[config.mk]
export PLATFORM = ihp-sg13g2
export DESIGN_NAME = reduce_gate_pipe
export DESIGN_NICKNAME = d
export VERILOG_FILES = /design/src/rtl/reduce_gate_pkg.sv /design/src/rtl/reduce_gate_stage.sv /design/src/rtl/reduce_gate_pipe.sv
export SDC_FILE = /design/constraint.sdc
export NUM_CORES = 1
export LEC_CHECK = 0
export ABC_CLOCK_PERIOD_IN_PS = 1600
export BUFFER_PORTS_ARGS = -buffer_cell sg13g2_buf_1
export CORE_AREA = 24 24 87 90
export CTS_CLUSTER_SIZE = 5
export DETAILED_ROUTE_END_ITERATION = 12
export DIE_AREA = 0 0 111 114
export PLACE_DENSITY_LB_ADDON = 0.1
export SYNTH_ARGS = -nofsm -noshare
export SYNTH_HDL_FRONTEND = slang
export SYNTH_SLANG_ARGS = --single-unit
[constraint.sdc]
create_clock -name Clk -period 1.6 [get_ports Clk]
set_clock_uncertainty 0.15 [all_clocks]
set_input_delay 0.16 -clock Clk [delete_from_list [all_inputs] [get_ports Clk]]
set_output_delay 0.16 -clock Clk [all_outputs]
set_load 0.05 [all_outputs]
[src/rtl/reduce_gate_pkg.sv]
// reduce_gate_pkg: mode encoding and per-mode helpers shared by the
// reduction tree levels and the pipeline top.
package reduce_gate_pkg;

  typedef enum logic [2:0] {
    MODE_AND  = 3'd0,
    MODE_OR   = 3'd1,
    MODE_XOR  = 3'd2,
    MODE_NAND = 3'd3,
    MODE_NOR  = 3'd4,
    MODE_XNOR = 3'd5
  } mode_e;

  typedef enum logic [1:0] {
    OP_AND = 2'd0,
    OP_OR  = 2'd1,
    OP_XOR = 2'd2
  } op_e;

  // Modes 6 and 7 have no defined reduction.
  function automatic logic is_reserved(input logic [2:0] m);
    return (m > 3'(MODE_XNOR));
  endfunction

  // Value that leaves the base operator unchanged; used to pad the operand.
  function automatic logic identity(input logic [2:0] m);
    return (m == 3'(MODE_AND)) || (m == 3'(MODE_NAND));
  endfunction

  // Base operator with the inversion stripped off.
  function automatic op_e base_op(input logic [2:0] m);
    case (m)
      3'(MODE_AND), 3'(MODE_NAND): return OP_AND;
      3'(MODE_XOR), 3'(MODE_XNOR): return OP_XOR;
      default:                     return OP_OR;
    endcase
  endfunction

  function automatic logic is_inverting(input logic [2:0] m);
    return (m == 3'(MODE_NAND)) || (m == 3'(MODE_NOR)) || (m == 3'(MODE_XNOR));
  endfunction

  function automatic logic combine(input op_e op, input logic x, input logic y);
    case (op)
      OP_AND:  return x & y;
      OP_XOR:  return x ^ y;
      default: return x | y;
    endcase
  endfunction

endpackage

[src/rtl/reduce_gate_stage.sv]
// reduce_gate_stage: one registered level of the reduction tree. Combines
// adjacent bit pairs with the mode's base operator and registers the result
// together with the valid bit and mode; holds everything while !advance.
module reduce_gate_stage
  import reduce_gate_pkg::*;
#(
  parameter int unsigned IN_W = 2
) (
  input  logic              clk,
  input  logic              rst,
  input  logic              advance,
  input  logic              in_valid,
  input  logic [IN_W-1:0]   in_data,
  input  logic [2:0]        in_mode,
  output logic              out_valid,
  output logic [IN_W/2-1:0] out_data,
  output logic [2:0]        out_mode
);

  logic [IN_W/2-1:0] combined;

  // Pairwise combine of the incoming level.
  always_comb begin
    combined = '0;
    for (int unsigned i = 0; i < IN_W / 2; i++) begin
      combined[i] = combine(base_op(in_mode), in_data[2*i], in_data[2*i+1]);
    end
  end

  // Level register: shift on advance, otherwise hold.
  always_ff @(posedge clk or posedge rst) begin
    if (rst) begin
      out_valid <= 1'b0;
      out_data  <= '0;
      out_mode  <= '0;
    end else if (advance) begin
      out_valid <= in_valid;
      out_data  <= combined;
      out_mode  <= in_mode;
    end
  end

endmodule

[src/rtl/reduce_gate_pipe.sv]
// reduce_gate_pipe: pipelined WIDTH-input AND/OR/XOR (and inverted) reduction
// with valid/ready flow control. Optional statistics counter (CntClr,
// OnesCount) is built when REDUCE_GATE_STATS_EN is defined.
module reduce_gate_pipe
  import reduce_gate_pkg::*;
#(
  parameter int unsigned WIDTH = 8
) (
  input  logic             Clk,
  input  logic             Rst,
  input  logic             InValid,
  output logic             InReady,
  input  logic [WIDTH-1:0] A,
  input  logic [2:0]       Mode,
  output logic             OutValid,
  input  logic             OutReady,
  output logic             Out,
  output logic             ModeErr
`ifdef REDUCE_GATE_STATS_EN
  ,
  input  logic             CntClr,
  output logic [15:0]      OnesCount
`endif
);

  localparam int unsigned STAGES = $clog2(WIDTH);
  localparam int unsigned PW     = 1 << STAGES;

  // All tree levels packed into one vector: level k starts at 2*PW - 2*(PW>>k)
  // and is PW>>k bits wide, so the final single bit sits at 2*PW-2.
  logic [2*PW-2:0] tree;
  logic [PW-1:0]   padded;
  logic [STAGES:0] vld;
  logic [2:0]      mode_l [0:STAGES];
  logic            advance;
  logic            last_bit;
  logic [2:0]      last_mode;

  assign advance  = OutReady || !OutValid;
  assign InReady  = advance;
  assign OutValid = vld[STAGES];

  // Level 0: operand padded up to a power of two with the mode identity.
  always_comb begin
    padded             = {PW{identity(Mode)}};
    padded[WIDTH-1:0]  = A;
  end

  assign tree[PW-1:0] = padded;
  assign vld[0]       = InValid;
  assign mode_l[0]    = Mode;

  for (genvar k = 0; k < STAGES; k++) begin : g_lvl
    localparam int unsigned IW      = PW >> k;
    localparam int unsigned OFF_IN  = 2*PW - 2*IW;
    localparam int unsigned OFF_OUT = OFF_IN + IW;

    reduce_gate_stage #(.IN_W(IW)) u_stage (
      .clk      (Clk),
      .rst      (Rst),
      .advance  (advance),
      .in_valid (vld[k]),
      .in_data  (tree[OFF_IN +: IW]),
      .in_mode  (mode_l[k]),
      .out_valid(vld[k+1]),
      .out_data (tree[OFF_OUT +: IW/2]),
      .out_mode (mode_l[k+1])
    );
  end

  assign last_bit  = tree[2*PW-2];
  assign last_mode = mode_l[STAGES];

  // Output mapping from the last registered level: inversion and reserved-mode flag.
  always_comb begin
    ModeErr = is_reserved(last_mode);
    Out     = ModeErr ? 1'b0 : (last_bit ^ is_inverting(last_mode));
  end

`ifdef REDUCE_GATE_STATS_EN
  // Saturating count of delivered results equal to 1; clear beats increment.
  always_ff @(posedge Clk or posedge Rst) begin
    if (Rst) begin
      OnesCount <= '0;
    end else if (CntClr) begin
      OnesCount <= '0;
    end else if (OutValid && OutReady && Out && (OnesCount != 16'hFFFF)) begin
      OnesCount <= OnesCount + 16'd1;
    end
  end
`endif

endmodule

[ihp-sg13g2_excerpts/config.mk]
# Excerpt of ihp-sg13g2/config.mk
# A value set with ?= is a default, which the design's own settings replace.
export DONT_USE_CELLS += \
sg13g2_lgcp_1 \
sg13g2_sighold \
sg13g2_slgcp_1 \
sg13g2_dfrbp_2
export IO_PLACER_V ?= Metal2
export IO_PLACER_H ?= Metal3
export MIN_ROUTING_LAYER    ?= Metal2
export MAX_ROUTING_LAYER    ?= Metal5
[ihp-sg13g2_excerpts/tech.lef]
# Excerpt of ihp-sg13g2/lef/sg13g2_tech.lef
LAYER Metal2
  TYPE ROUTING ;
  DIRECTION VERTICAL ;
  PITCH 0.48 ;
  WIDTH 0.20 ;
END Metal2
LAYER Metal3
  TYPE ROUTING ;
  DIRECTION HORIZONTAL ;
  PITCH 0.42 ;
  WIDTH 0.20 ;
END Metal3
LAYER Metal4
  TYPE ROUTING ;
  DIRECTION VERTICAL ;
  PITCH 0.48 ;
  WIDTH 0.20 ;
END Metal4
LAYER Metal5
  TYPE ROUTING ;
  DIRECTION HORIZONTAL ;
  PITCH 0.42 ;
  WIDTH 0.20 ;
END Metal5
# Excerpt of ihp-sg13g2/lef/sg13g2_stdcell.lef
SITE CoreSite
  CLASS CORE ;
  SIZE 0.48 BY 3.78 ;
END CoreSite
[ihp-sg13g2_excerpts/setRC.tcl]
# Excerpt of ihp-sg13g2/setRC.tcl
# kohm/um and pF/um, for estimates until the routed wires are extracted.
set_layer_rc -layer Metal2 -resistance 2.53519E-03 -capacitance 1.69121E-04
set_layer_rc -layer Metal3 -resistance 1.54329E-03 -capacitance 1.82832E-04
set_layer_rc -layer Metal4 -resistance 6.31424E-04 -capacitance 1.66454E-04
set_layer_rc -layer Metal5 -resistance 6.84051E-04 -capacitance 8.57431E-05
set_wire_rc -signal -resistance 2.07259E-03 -capacitance 1.73072E-04
set_wire_rc -clock -resistance 2.48603E-03 -capacitance 1.44812E-04
[ihp-sg13g2_excerpts/cells.lib]
/* Parts of the Liberty data used for synthesis and timing (excerpt, values as in the source).
   Cells: for some kinds of gate, the type with the most instances after synthesis of run 1. It also
   covers part of the worst setup path after layout of run 1. Delay tables are given for some arcs
   of that path, cut to the rows and columns near its slews and loads. Of an arc's conditions, only
   those that set its delay on the path are kept. Further tables are examples, with their first few
   index points only. Everything else is left out. */
/* ihp-sg13g2/lib/sg13g2_stdcell_typ_1p20V_25C.lib */
library (sg13g2_stdcell_typ_1p20V_25C) {
  delay_model : table_lookup;
  capacitive_load_unit (1,pf);
  leakage_power_unit : "1pW";
  time_unit : "1ns";
  voltage_unit : "1V";
  input_threshold_pct_fall : 50;
  input_threshold_pct_rise : 50;
  nom_temperature : 25;
  nom_voltage : 1.2;
  output_threshold_pct_fall : 50;
  output_threshold_pct_rise : 50;
  slew_lower_threshold_pct_fall : 20;
  slew_lower_threshold_pct_rise : 20;
  slew_upper_threshold_pct_fall : 80;
  slew_upper_threshold_pct_rise : 80;
  operating_conditions (sg13g2_stdcell_typ_1p20V_25C) {
    process : 1;
    temperature : 25;
    voltage : 1.2;
  }
  lu_table_template (TIMING_DELAY_7x7ds1) {
    variable_1 : input_net_transition;
    variable_2 : total_output_net_capacitance;
  }
  power_lut_template (passive_POWER_7x1ds1) {
    variable_1 : input_transition_time;
  }
  cell (sg13g2_a21o_1) {
    area : 12.7008;
    pin (X) {
      direction : "output";
      function : "((A1*A2)+B1)";
      max_capacitance : 0.3;
      timing () {
        related_pin : "A1";
        timing_sense : positive_unate;
        timing_type : combinational;
        when : "!B1";
        cell_fall (TIMING_DELAY_7x7ds1) {
          index_1 ("0.0186, 0.0966, 0.174");
          index_2 ("0.001, 0.0234");
          values ( \
            "0.0920313, 0.15567", \
            "0.121914, 0.18623", \
            "0.142003, 0.208081" \
          );
        }
      }
    }
    pin (A1) {
      direction : "input";
      capacitance : 0.00271758;
    }
    pin (A2) {
      direction : "input";
      capacitance : 0.00280734;
    }
    pin (B1) {
      direction : "input";
      capacitance : 0.00263163;
    }
  }
  cell (sg13g2_buf_1) {
    area : 7.2576;
    pin (X) {
      direction : "output";
      function : "A";
      max_capacitance : 0.3;
      timing () {
        related_pin : "A";
        timing_sense : positive_unate;
        timing_type : combinational;
        cell_rise (TIMING_DELAY_7x7ds1) {
          index_1 ("0.0186, 0.0966, 0.174");
          index_2 ("0.039, 0.0648, 0.108");
          values ( \
            "0.158891, 0.230819, 0.350969", \
            "0.192875, 0.26469, 0.385024", \
            "0.214343, 0.286279, 0.406452" \
          );
        }
      }
    }
    pin (A) {
      direction : "input";
      capacitance : 0.00226339;
    }
  }
  cell (sg13g2_dfrbpq_1) {
    area : 48.9888;
    cell_leakage_power : 510.516;
    pin (Q) {
      direction : "output";
      function : "IQ";
      max_capacitance : 0.3;
      timing () {
        related_pin : "CLK";
        timing_sense : non_unate;
        timing_type : rising_edge;
        cell_fall (TIMING_DELAY_7x7ds1) {
          index_1 ("0.0186, 0.0966, 0.174");
          index_2 ("0.001, 0.0234");
          values ( \
            "0.154285, 0.209118", \
            "0.191894, 0.246853", \
            "0.217177, 0.272107" \
          );
        }
      }
    }
    pin (CLK) {
      direction : "input";
      capacitance : 0.00276968;
      internal_power () {
        rise_power (passive_POWER_7x1ds1) {
          index_1 ("0.0186, 0.0966");
          values ( \
            "0.0110468, 0.0106605" \
          );
        }
      }
    }
    pin (D) {
      direction : "input";
      capacitance : 0.00141962;
    }
    pin (RESET_B) {
      direction : "input";
      capacitance : 0.00508666;
    }
    ff (IQ,IQN) {
      clear : "RESET_B'";
      clocked_on : "CLK";
      next_state : "D";
    }
  }
  cell (sg13g2_inv_1) {
    area : 5.4432;
    cell_leakage_power : 63.0032;
    pin (Y) {
      direction : "output";
      function : "!(A)";
      max_capacitance : 0.3;
    }
    pin (A) {
      direction : "input";
      capacitance : 0.00286745;
    }
  }
  cell (sg13g2_mux2_1) {
    area : 18.144;
    cell_leakage_power : 246.339;
    pin (X) {
      direction : "output";
      function : "(!S*A0)+(S*A1)";
      max_capacitance : 0.3;
    }
    pin (A0) {
      direction : "input";
      capacitance : 0.00278055;
    }
    pin (A1) {
      direction : "input";
      capacitance : 0.00288461;
    }
    pin (S) {
      direction : "input";
      capacitance : 0.00505031;
    }
  }
  cell (sg13g2_nand2_1) {
    area : 7.2576;
    cell_leakage_power : 81.2456;
    pin (Y) {
      direction : "output";
      function : "!(A*B)";
      max_capacitance : 0.3;
    }
    pin (A) {
      direction : "input";
      capacitance : 0.00288593;
    }
    pin (B) {
      direction : "input";
      capacitance : 0.00297812;
    }
  }
  cell (sg13g2_nand3b_1) {
    area : 12.7008;
    pin (Y) {
      direction : "output";
      function : "!(!A_N*B*C)";
      max_capacitance : 0.3;
      timing () {
        related_pin : "A_N";
        timing_sense : positive_unate;
        timing_type : combinational;
        cell_fall (TIMING_DELAY_7x7ds1) {
          index_1 ("0.0186, 0.0966, 0.174");
          index_2 ("0.001, 0.0234");
          values ( \
            "0.0761481, 0.214057", \
            "0.107709, 0.245637", \
            "0.127132, 0.265134" \
          );
        }
      }
    }
    pin (A_N) {
      direction : "input";
      capacitance : 0.00222256;
    }
    pin (B) {
      direction : "input";
      capacitance : 0.00297309;
    }
    pin (C) {
      direction : "input";
      capacitance : 0.00298984;
    }
  }
  cell (sg13g2_o21ai_1) {
    area : 9.072;
    cell_leakage_power : 126.64;
    pin (Y) {
      direction : "output";
      function : "!((A1+A2)*B1)";
      max_capacitance : 0.3;
    }
    pin (A1) {
      direction : "input";
      capacitance : 0.00337155;
    }
    pin (A2) {
      direction : "input";
      capacitance : 0.0033406;
    }
    pin (B1) {
      direction : "input";
      capacitance : 0.00320963;
    }
  }
}
* Use of the excerpt's cells after synthesis of run 1
** Instances and area
- dfrbpq_1 :: number 19, total area 930.8 um^2
- o21ai_1 :: number 15, total area 136.1 um^2
- nand2_1 :: number 14, total area 101.6 um^2
- mux2_1 :: number 9, total area 163.3 um^2
- inv_1 :: number 6, total area 32.7 um^2
- nand3b_1 :: number 3, total area 38.1 um^2
- a21o_1 :: number 1, total area 12.7 um^2
- types not in the excerpt (18) :: number 46, total area 555.1 um^2
- total :: number 113, total area 1970.3 um^2

* Cell delays on the worst setup path of the routed design of run 1
Loads are pin plus wire capacitance. Wire resistance can move a delay away from a plain table lookup.
** Launch
- Kind :: register to output
- Launch clock arrival :: 0.1895 ns
** Arc by arc
- dfrbpq_1 :: arc CLK to Q, edges rise to fall, wire delay to the input 0.0000 ns, input slew 0.0568 ns, load capacitance 0.0181 pF, cell delay 0.2144 ns, output arrival 0.4040 ns
- nand3b_1 :: arc A_N to Y, edges fall to fall, wire delay to the input 0.0002 ns, input slew 0.0633 ns, load capacitance 0.0037 pF, cell delay 0.1110 ns, output arrival 0.5152 ns
- a21o_1 :: arc A1 to X, edges fall to fall, wire delay to the input 0.0000 ns, input slew 0.0624 ns, load capacitance 0.0038 pF, cell delay 0.1167 ns, output arrival 0.6319 ns
- o21ai_1 :: arc B1 to Y, edges fall to rise, wire delay to the input 0.0000 ns, input slew 0.0297 ns, load capacitance 0.0031 pF, cell delay 0.0372 ns, output arrival 0.6691 ns
- buf_1 :: arc A to X, edges rise to rise, wire delay to the input 0.0000 ns, input slew 0.0706 ns, load capacitance 0.0523 pF, cell delay 0.2181 ns, output arrival 0.8873 ns
** End of the path
- Arrival time :: 0.8881 ns
- Data required time :: 1.2900 ns
- Path slack :: 0.4019 ns

==> results of run 1 <==
## layer usage
| layer | share of wire | global-route usage |
|---|---|---|
| Metal5 | 0 | 0 |
| Metal4 | 0.028 | 0 |
| Metal3 | 0.42 | 0.0591 |
| Metal2 | 0.55 | 0.106 |
## kinds of logic (layout without fill, tap and decap cells)
kind of cell | count (synthesis) | in the layout
and+or+nand+nor | 43 | 43
AOI/OAI and AO/OA | 24 | 24
DFF | 19 | 19
muxes | 11 | 11
buffers and inverters | 11 | 40
xor gates and xnor gates | 5 | 5
## worst paths after layout
check,depth (start not counted),end,slack (ns)
max in group asynchronous,3,g_lvl[2].u_stage.out_mode[2],0.86
max reg2reg,6,g_lvl[0].u_stage.out_data[1],0.45
min reg2reg,1,g_lvl[2].u_stage.out_valid,0.14
min,4,g_lvl[1].u_stage.out_data[1],0.04
max,4,Out,0.40
min in group asynchronous,2,g_lvl[0].u_stage.out_valid,0.12
## cell usage in the layout (no fill, tap or decap), types with 3 or more instances in the layout
cell type,Yosys,layout
xor2_1,4,4
nand4_1,4,4
inv_1,6,7
nand3b_1,3,3
buf_2,0,6
a22oi_1,3,3
nor3_1,3,3
nand2_1,14,14
buf_1,0,24
a21oi_1,5,5
and2_1,3,3
mux2_1,9,9
nand2b_1,4,4
o21ai_1,15,15
dfrbpq_1,19,19
## cells in the mapped netlist (all sizes together)
cell type	instances	area share
mux2	11	0.10
and3	2	0.013
dfrbpq	19	0.47
o21ai	15	0.069
or2	2	0.0092
nand4	4	0.022
inv	7	0.020
nand3b	3	0.019
nand3	2	0.0092
nor2	2	0.0074
nor2b	2	0.013
nor3	3	0.014
nand2b	5	0.026
buf	4	0.048
nand2	14	0.052
xnor2	1	0.0074
xor2	4	0.029
a22oi	3	0.017
a21o	1	0.0064
and2	3	0.014
a21oi	5	0.023
or3	1	0.0064
## registers in the layout, indices dropped and copies added (netlist names)
signal,flops
g_lvl.u_stage.out_valid,3
g_lvl.u_stage.out_mode,9
g_lvl.u_stage.out_data,7
## per-stage QoR
step           hold WS, ns  cell area (um^2)  total power, mW  setup WS [ns]   util
6_report            0.0398              2140             1.49          0.402  0.563
5_1_grt             0.0242              2140             1.59          0.317  0.563
4_1_cts            0.00333              2130             1.51          0.385  0.559
3_5_place_dp         0.131              2060             1.34          0.460  0.542
3_3_place_gp         0.132              2060             1.33          0.501  0.542
2_1_floorplan        0.113              1970             1.27          0.541      -
## final cells by class
cell class | count | share of cell area
clock buffers | 5 | 0.0212
flip-flops and latches | 19 | 0.434
repair buffers | 27 | 0.101
inverters | 7 | 0.0186
multi-input cells | 83 | 0.423
clock inverters | 1 | 0.00254
## worst reg2reg max path, stage by stage, from the launching register on
cell	delay [ns]
dfrbpq_1	0.19
nor2b_2	0.15
buf_2	0.15
buf_1	0.15
buf_1	0.12
nand2_1	0.06
o21ai_1	0.04
## power by group
part           internal, mW  switching (mW)
logic                 0.183           0.216
clock network        0.0640           0.100
registers             0.834          0.0974
==> impl_results.md, run 1 <==
- Worst-skew pair later-pin latency: 0.19 ns
- Die W: 111 um
- RSZ-0062 raised after global routing: no
- Simple-Gate Fraction of Synth Area: 0.204
- Clock Tree Buf Depth: 2
- Arrival time of the worst setup path: 0.89 ns
- Synth warnings: 1
- Final Hold Fails: 0
- XOR/XNOR share of the synthesized area: 0.0368
- Final ANT Viol Nets: 0
- Clock period minus worst slack: 1.20 ns
- Drt pass-1 iters: 4
- Initial antenna violation count: 0
- Slowest CP cell: buf_1
- Fraction of layout cells with a size suffix above 1: 0.0845
- Reg2Reg Launch Point: g_lvl[2].u_stage.out_valid
- Footprint of the multi-input gates: 905 um^2
- Clk sinks: 19
- Power Dens Cells: 697 nW/um^2
- Residual DRC: 0
- Status: finished, final reports clean
- Cell Area, Synth: 1970 um^2
- CTS H-tree depth: 2
- Drt total wl: 3.19 mm
- GP Congestion: 0.505
- All-Layer GR Usage: 0.0397
- Startpoint types: flip-flop
- Starting Density: 0.518
- Antenna Diode Count: 0
- CTS Buf Count: 5
- Die area: 12700 um^2
- Synth Register Bits: 19
- Root Driver: buf_2
- Post-CTS setup buffer count: 0
- CP bufs+invs: 1
- Worst slew pin tran: 0.245 ns
- Yosys cell types: 25
- FF/Latch Area: 931 um^2
- Metal3 Wirelength: 1.35 mm
- # Max-Cap Violations: 0
- HP Class: in -> reg
- Largest net degree at the start of global routing: 9
- Crit path from: g_lvl[2].u_stage.out_data
- Post-synthesis mux area share: 0.103
- Chip Height: 114 um
- # setup viols final: 0
- Max incr delay on CP: 0.22 ns
- Crit-path max FO: 4
- Post-DP HPWL: 2.51 mm
- First-pass GRT wire length: 5.41 mm
- Io pins: 19
- Critical Path RT: 1.29 ns
- HP Start: OutReady
- Fmax: 835 MHz
- Non-Filler Instances: 142
- I/O Buffers: 18
- CTS-repair resized insts: 0
- Setup Crit Path Kind: reg -> out
- # rows: 16
- Worst path cell trace: nand3b_1 -> a21o_1 -> o21ai_1 -> buf_1
- Vias: 825
- Max VDD drop: 3220 uV
- Pins over their fanout limit: 0
- Drt wl/cell: 22.4 um
- Via density: 5.81
- Compound-cell area share of the yosys netlist: 0.115
- Nets: 158
- Core area: 3800 um^2
- DP Cell Count: 134
- N_taps: 0
- Number of hold buffers added after CTS: 1
- Crit-path leading delay family: buffers and inverters
- Vias in the first global route: 860
- Worst-path clk slew: 0.06 ns
- Final Max Tran Viols: 0
- WL Metal2: 1.74 mm
- Post-synthesis sequential area ratio: 0.472
- CP endpoint kind: primary output
- Crit share post-route: 0.749
- Synthesized area per cell: 17.4 um^2
- Syn-to-layout area delta: 8.75%
- Post-Route Setup TNS: 0 ns
- 1st-iter DRT viols: 60
- Synthesized net count: 128
- Worst slew margin: 0.902
- Gr ovfl total: 0
- Leak: 115 nW
- Metal4 routed WL: 88 um
- Syn Inst Count: 113
- FILL cells: 206
- Main combinational cell family by area after synthesis: simple AND/OR/NAND/NOR gates
- CTS tree: built
Note: power is estimated with default switching activity, not from simulation.
==> run 2: changes to the inputs <==
- ABC_CLOCK_PERIOD_IN_PS: 1600 -> 1190
- clock period: 1.6 -> 1.19 ns (I/O delays scaled with it)
==> impl_results.md, run 2 (synthesized netlist as in run 1, its figures left out) <==
- Status: finished, final reports clean
- Final Max Tran Viols: 0
- Antenna Diode Count: 0
- Initial antenna violation count: 0
- Arrival time of the worst setup path: 0.84 ns
- CP endpoint kind: primary output
- Vias in the first global route: 842
- Post-Route Setup TNS: 0 ns
- Clock period minus worst slack: 1.11 ns
- Syn-to-layout area delta: 12.0%
- Util after Layout: 0.580
- Fraction of layout cells with a size suffix above 1: 0.110
- Max VDD drop: 2810 uV
- Die area: 12700 um^2
- Max FFs per register: 9
- HP Class: in -> reg
- N_taps: 0
- Worst-skew pair later-pin latency: 0.19 ns
- Clock Tree Buf Depth: 2
- Footprint of the multi-input gates: 905 um^2
- R2r setup slk: 0.17 ns
- Critical Path RT: 0.92 ns
- Via density: 5.85
- DP Cell Count: 136
- Non-Filler Instances: 145
- CTS H-tree depth: 2
- Gr ovfl total: 0
- Core area: 3800 um^2
- Startpoint types: flip-flop
- # setup viols final: 0
- CTS tree: built
- I/O Buffers: 18
- # Max-Cap Violations: 0
- Worst path cell trace: nand3b_1 -> a21o_1 -> o21ai_1 -> buf_4
- Pins over their fanout limit: 0
- Slowest CP cell: dfrbpq_1
- Largest net degree at the start of global routing: 9
- Clk sinks: 19
- Io pins: 19
- First-pass GRT wire length: 4.98 mm
- FF/Latch Area: 931 um^2
- Crit share post-route: 0.931
- Largest Register: g_lvl.u_stage.out_mode
- Drt pass-1 iters: 4
- Residual DRC: 0
- Max incr delay on CP: 0.22 ns
- Post-DP HPWL: 2.41 mm
- Fmax: 903 MHz
- GP Congestion: 0.502
- Drt total wl: 3.01 mm
- Chip Height: 114 um
- CTS Buf Count: 5
- All-Layer GR Usage: 0.0365
- Most common cell after layout, fill and taps aside: buf_1
- Power Dens Cells: 922 nW/um^2
- Root Driver: buf_2
- Worst slew pin tran: 0.221 ns
- Total power: 2.04 mW
- RSZ-0062 raised after global routing: no
- # rows: 16
- Crit-path max FO: 4
- FILL cells: 223
- Worst slew margin: 0.912
- Biggest regs: g_lvl.u_stage.out_mode: 9 flops, g_lvl.u_stage.out_data: 7 flops, g_lvl.u_stage.out_valid: 3 flops
- Leak: 109 nW
- Post-CTS setup buffer count: 0
- Starting Density: 0.518
- 1st-iter DRT viols: 59
- Worst-path clk slew: 0.05 ns
- Final ANT Viol Nets: 0
- Setup Crit Path Kind: reg -> out
- Most frequent cells in the layout: 22 x buf_1, 19 x dfrbpq_1, 15 x o21ai_1, 14 x nand2_1, 9 x mux2_1
- Nets: 161
- Drt wl/cell: 20.7 um
- Final Hold Fails: 0
- Vias: 848
- Die W: 111 um
-- run 2: changes by cell type in the layout (fill, tap and decap cells not counted), sizes merged --
cell	delta
dlygate4sd3	+1
buf	+2
-- run 2: worst paths after layout --
check | start | endpoint | cells after the start
min in group asynchronous | Rst | g_lvl[1].u_stage.out_valid | 2
min reg2reg | g_lvl[1].u_stage.out_valid | g_lvl[2].u_stage.out_valid | 1
max reg2reg | g_lvl[2].u_stage.out_valid | g_lvl[0].u_stage.out_data[1] | 5
min | A[0] | g_lvl[0].u_stage.out_data[0] | 3
max in group asynchronous | Rst | g_lvl[0].u_stage.out_data[2] | 3
max | g_lvl[2].u_stage.out_data | Out | 4
-- run 2: layer usage --
metal   wire (um)  up-vias  global-route usage
Metal2       1660      371              0.0972
Metal1          -      471                   -
Metal5          0        -                   0
Metal4         31        0                   0
Metal3       1310        6              0.0546
-- run 2: repair_timing --
action | in CTS | in global routing
hold buffers | 2 | 1
resized for setup | 0 | 2
endpoints found under the setup margin | 0 | 1
hold endpoints to repair | 2 | 1
-- run 2: layout make-up --
type	instances	share of cell area
multi-input combinational	83	0.410
sequential	19	0.422
clock buffer	5	0.0206
clock inverter	1	0.00247
inverter	7	0.0181
timing repair buffer	30	0.127
-- run 2: stage by stage --
stage                     hold slack [ns]  worst slack, ns  cell area (um^2)
after floorplan                    0.0741            0.131              1970
after global placement              0.133            0.204              2100
after detailed placement            0.130            0.164              2100
after CTS                         0.00443          0.00991              2180
after global routing              0.00849           0.0125              2210
final                              0.0179           0.0820              2210
-- run 2: report_power, final --
part	internal, mW	switching, mW
combinational	0.283	0.285
clock	0.0858	0.127
sequential	1.12	0.133
total	1.49	0.545
-- run 2: critical path, delay by kind of cell, from the launching register on --
| kind | cells | cell delay (ns) |
|---|---|---|
| and+or+nand+nor | 1 | 0.12 |
| DFF | 1 | 0.22 |
| buffers and inverters | 1 | 0.15 |
| AOI/OAI and AO/OA | 2 | 0.16 |
==> run 3: changes to the inputs <==
- ABC_CLOCK_PERIOD_IN_PS: 1190 -> 1400
- clock period: 1.19 -> 1.4 ns (I/O delays scaled with it)
==> impl_results.md, run 3 (synthesized netlist as in run 1, its figures left out) <==
- Via density: 5.90
- Logic pwr share: 0.266
- Drt pass-1 iters: 4
- I/O Buffers: 18
- Worst path cell trace: nand3b_1 -> a21o_1 -> o21ai_1 -> buf_1
- Leak: 113 nW
- Footprint of the multi-input gates: 905 um^2
- 1st-iter DRT viols: 47
- # setup viols final: 0
- Die area: 12700 um^2
- CP bufs+invs: 1
- Most common cell after layout, fill and taps aside: buf_1
- Vias in the first global route: 809
- Syn-to-layout area delta: 9.85%
- Switch Pwr: 0.469 mW
- Arrival time of the worst setup path: 0.90 ns
- Worst-skew pair later-pin latency: 0.19 ns
- Crit share post-route: 0.847
- Pins over their fanout limit: 0
- # rows: 16
- Crit-path leading delay family: flip-flops
- Reg2Reg Launch Point: g_lvl[2].u_stage.out_valid
- All-Layer GR Usage: 0.0367
- Antenna Diode Count: 0
- Core area: 3800 um^2
- Drt wl/cell: 21.8 um
- Fraction of layout cells with a size suffix above 1: 0.0764
- Worst-path clk slew: 0.05 ns
- Largest net degree at the start of global routing: 9
- Worst slew pin tran: 0.221 ns
- Biggest regs: g_lvl.u_stage.out_mode: 9 flops, g_lvl.u_stage.out_data: 7 flops, g_lvl.u_stage.out_valid: 3 flops
- Area post-placement: 2060 um^2
- Crit path from: g_lvl[2].u_stage.out_data
- Clock Power Share: 0.109
- Chip Height: 114 um
- Reg power frac: 0.626
- # Max-Cap Violations: 0
- Int Power: 1.24 mW
- RSZ-0062 raised after global routing: no
- Final Max Tran Viols: 0
- Residual DRC: 0
- GP Congestion: 0.506
- WL Metal2: 1.77 mm
- CTS tree: built
- Worst slew margin: 0.912
- Clk sinks: 19
- Max FFs per register: 9
- FF/Latch Area: 931 um^2
- Clock period minus worst slack: 1.19 ns
- Status: finished, final reports clean
- Sw frac: 0.275
- Post-DP HPWL: 2.56 mm
- Crit-path max FO: 4
- Final ANT Viol Nets: 0
- Nets: 160
- N_taps: 0
- Die W: 111 um
- Critical Path RT: 1.11 ns
- Gr ovfl total: 0
- Final Hold Fails: 0
- FILL cells: 214
- Startpoint types: flip-flop
- CTS Buf Count: 5
- First-pass GRT wire length: 4.95 mm
- Max incr delay on CP: 0.22 ns
- Metal3 Wirelength: 1.36 mm
- Vias: 850
- Fmax: 844 MHz
- Max VDD drop: 6120 uV
- Power Dens Cells: 788 nW/um^2
- CTS H-tree depth: 2
- Metal4 routed WL: 15 um
- Io pins: 19
- HP Start: OutReady
- Post-Route Setup TNS: 0 ns
- HP Class: in -> reg
- Final Cell Area: 2160 um^2
- Slowest CP cell: dfrbpq_1
- Starting Density: 0.518
- Most frequent cells in the layout: 26 x buf_1, 19 x dfrbpq_1, 15 x o21ai_1, 14 x nand2_1, 9 x mux2_1
- CP endpoint kind: primary output
- Clock Tree Buf Depth: 2
- Root Driver: buf_2
- Max Used Layer: Metal4
- Largest Register: g_lvl.u_stage.out_mode
- Drt total wl: 3.14 mm
- Initial antenna violation count: 0
- Setup Crit Path Kind: reg -> out
[run 3: cell count changes in the layout (fill, tap and decap cells not counted), sizes merged]
cell,previous run,this run
buf,32,31
[run 3: layout make-up]
type	instances	share of cell area
Clock buffer	5	0.0210
Clock inverter	1	0.00251
Inverter	7	0.0184
Multi-Input combinational cell	83	0.418
Sequential cell	19	0.430
Timing Repair Buffer	29	0.110
[run 3: stage by stage]
| step | util | hold slack, ns | total power [mW] | cells | setup slack, ns |
|---|---|---|---|---|---|
| floorplan | - | 0.0951 | 1.45 | 113 | 0.341 |
| global placement | 0.543 | 0.137 | 1.51 | 135 | 0.317 |
| global route | 0.569 | 0.0103 | 1.80 | 144 | 0.145 |
| detailed placement | 0.543 | 0.150 | 1.53 | 135 | 0.276 |
| finish | 0.569 | 0.0342 | 1.71 | 144 | 0.215 |
| CTS | 0.565 | 0.0172 | 1.72 | 143 | 0.197 |
[run 3: what timing repair did]
item / 4_1_cts / 5_1_grt
endpoints found under the hold margin: 2 / 1
hold buffers: 2 / 1
resized for setup: 0 / 0
setup buffers: 0 / 0
[run 3: final timing paths]
path,end,slack [ns],cells after the start
worst max register to register,g_lvl[0].u_stage.out_data[3],0.28,6
min in group asynchronous,g_lvl[1].u_stage.out_valid,0.09,2
worst max-delay path,Out,0.21,4
max in group asynchronous,g_lvl[0].u_stage.out_data[1],0.72,3
worst min register to register,g_lvl[2].u_stage.out_valid,0.17,1
worst min-delay path,g_lvl[1].u_stage.out_data[1],0.03,4
[run 3: tightest hold or removal path, cell delays in order]
cell     delay, ns
buf_1         0.06
nor2b_2       0.06
nand2_1       0.05
o21ai_1       0.04
[run 3: per-layer routing]
layer,up-vias,GRT usage
Metal5,-,0
Metal3,4,0.0551
Metal2,381,0.0976
Metal1,465,-
Metal4,0,0
[run 3: power by group through the flow]
stage / registers, mW / logic, mW / clock network [mW]
6_report: 1.07 / 0.454 / 0.185
5_1_grt: 1.09 / 0.500 / 0.216
4_1_cts: 1.07 / 0.456 / 0.190
3_5_place_dp: 1.08 / 0.451 / 0
3_3_place_gp: 1.07 / 0.442 / 0
2_1_floorplan: 1.05 / 0.393 / 0
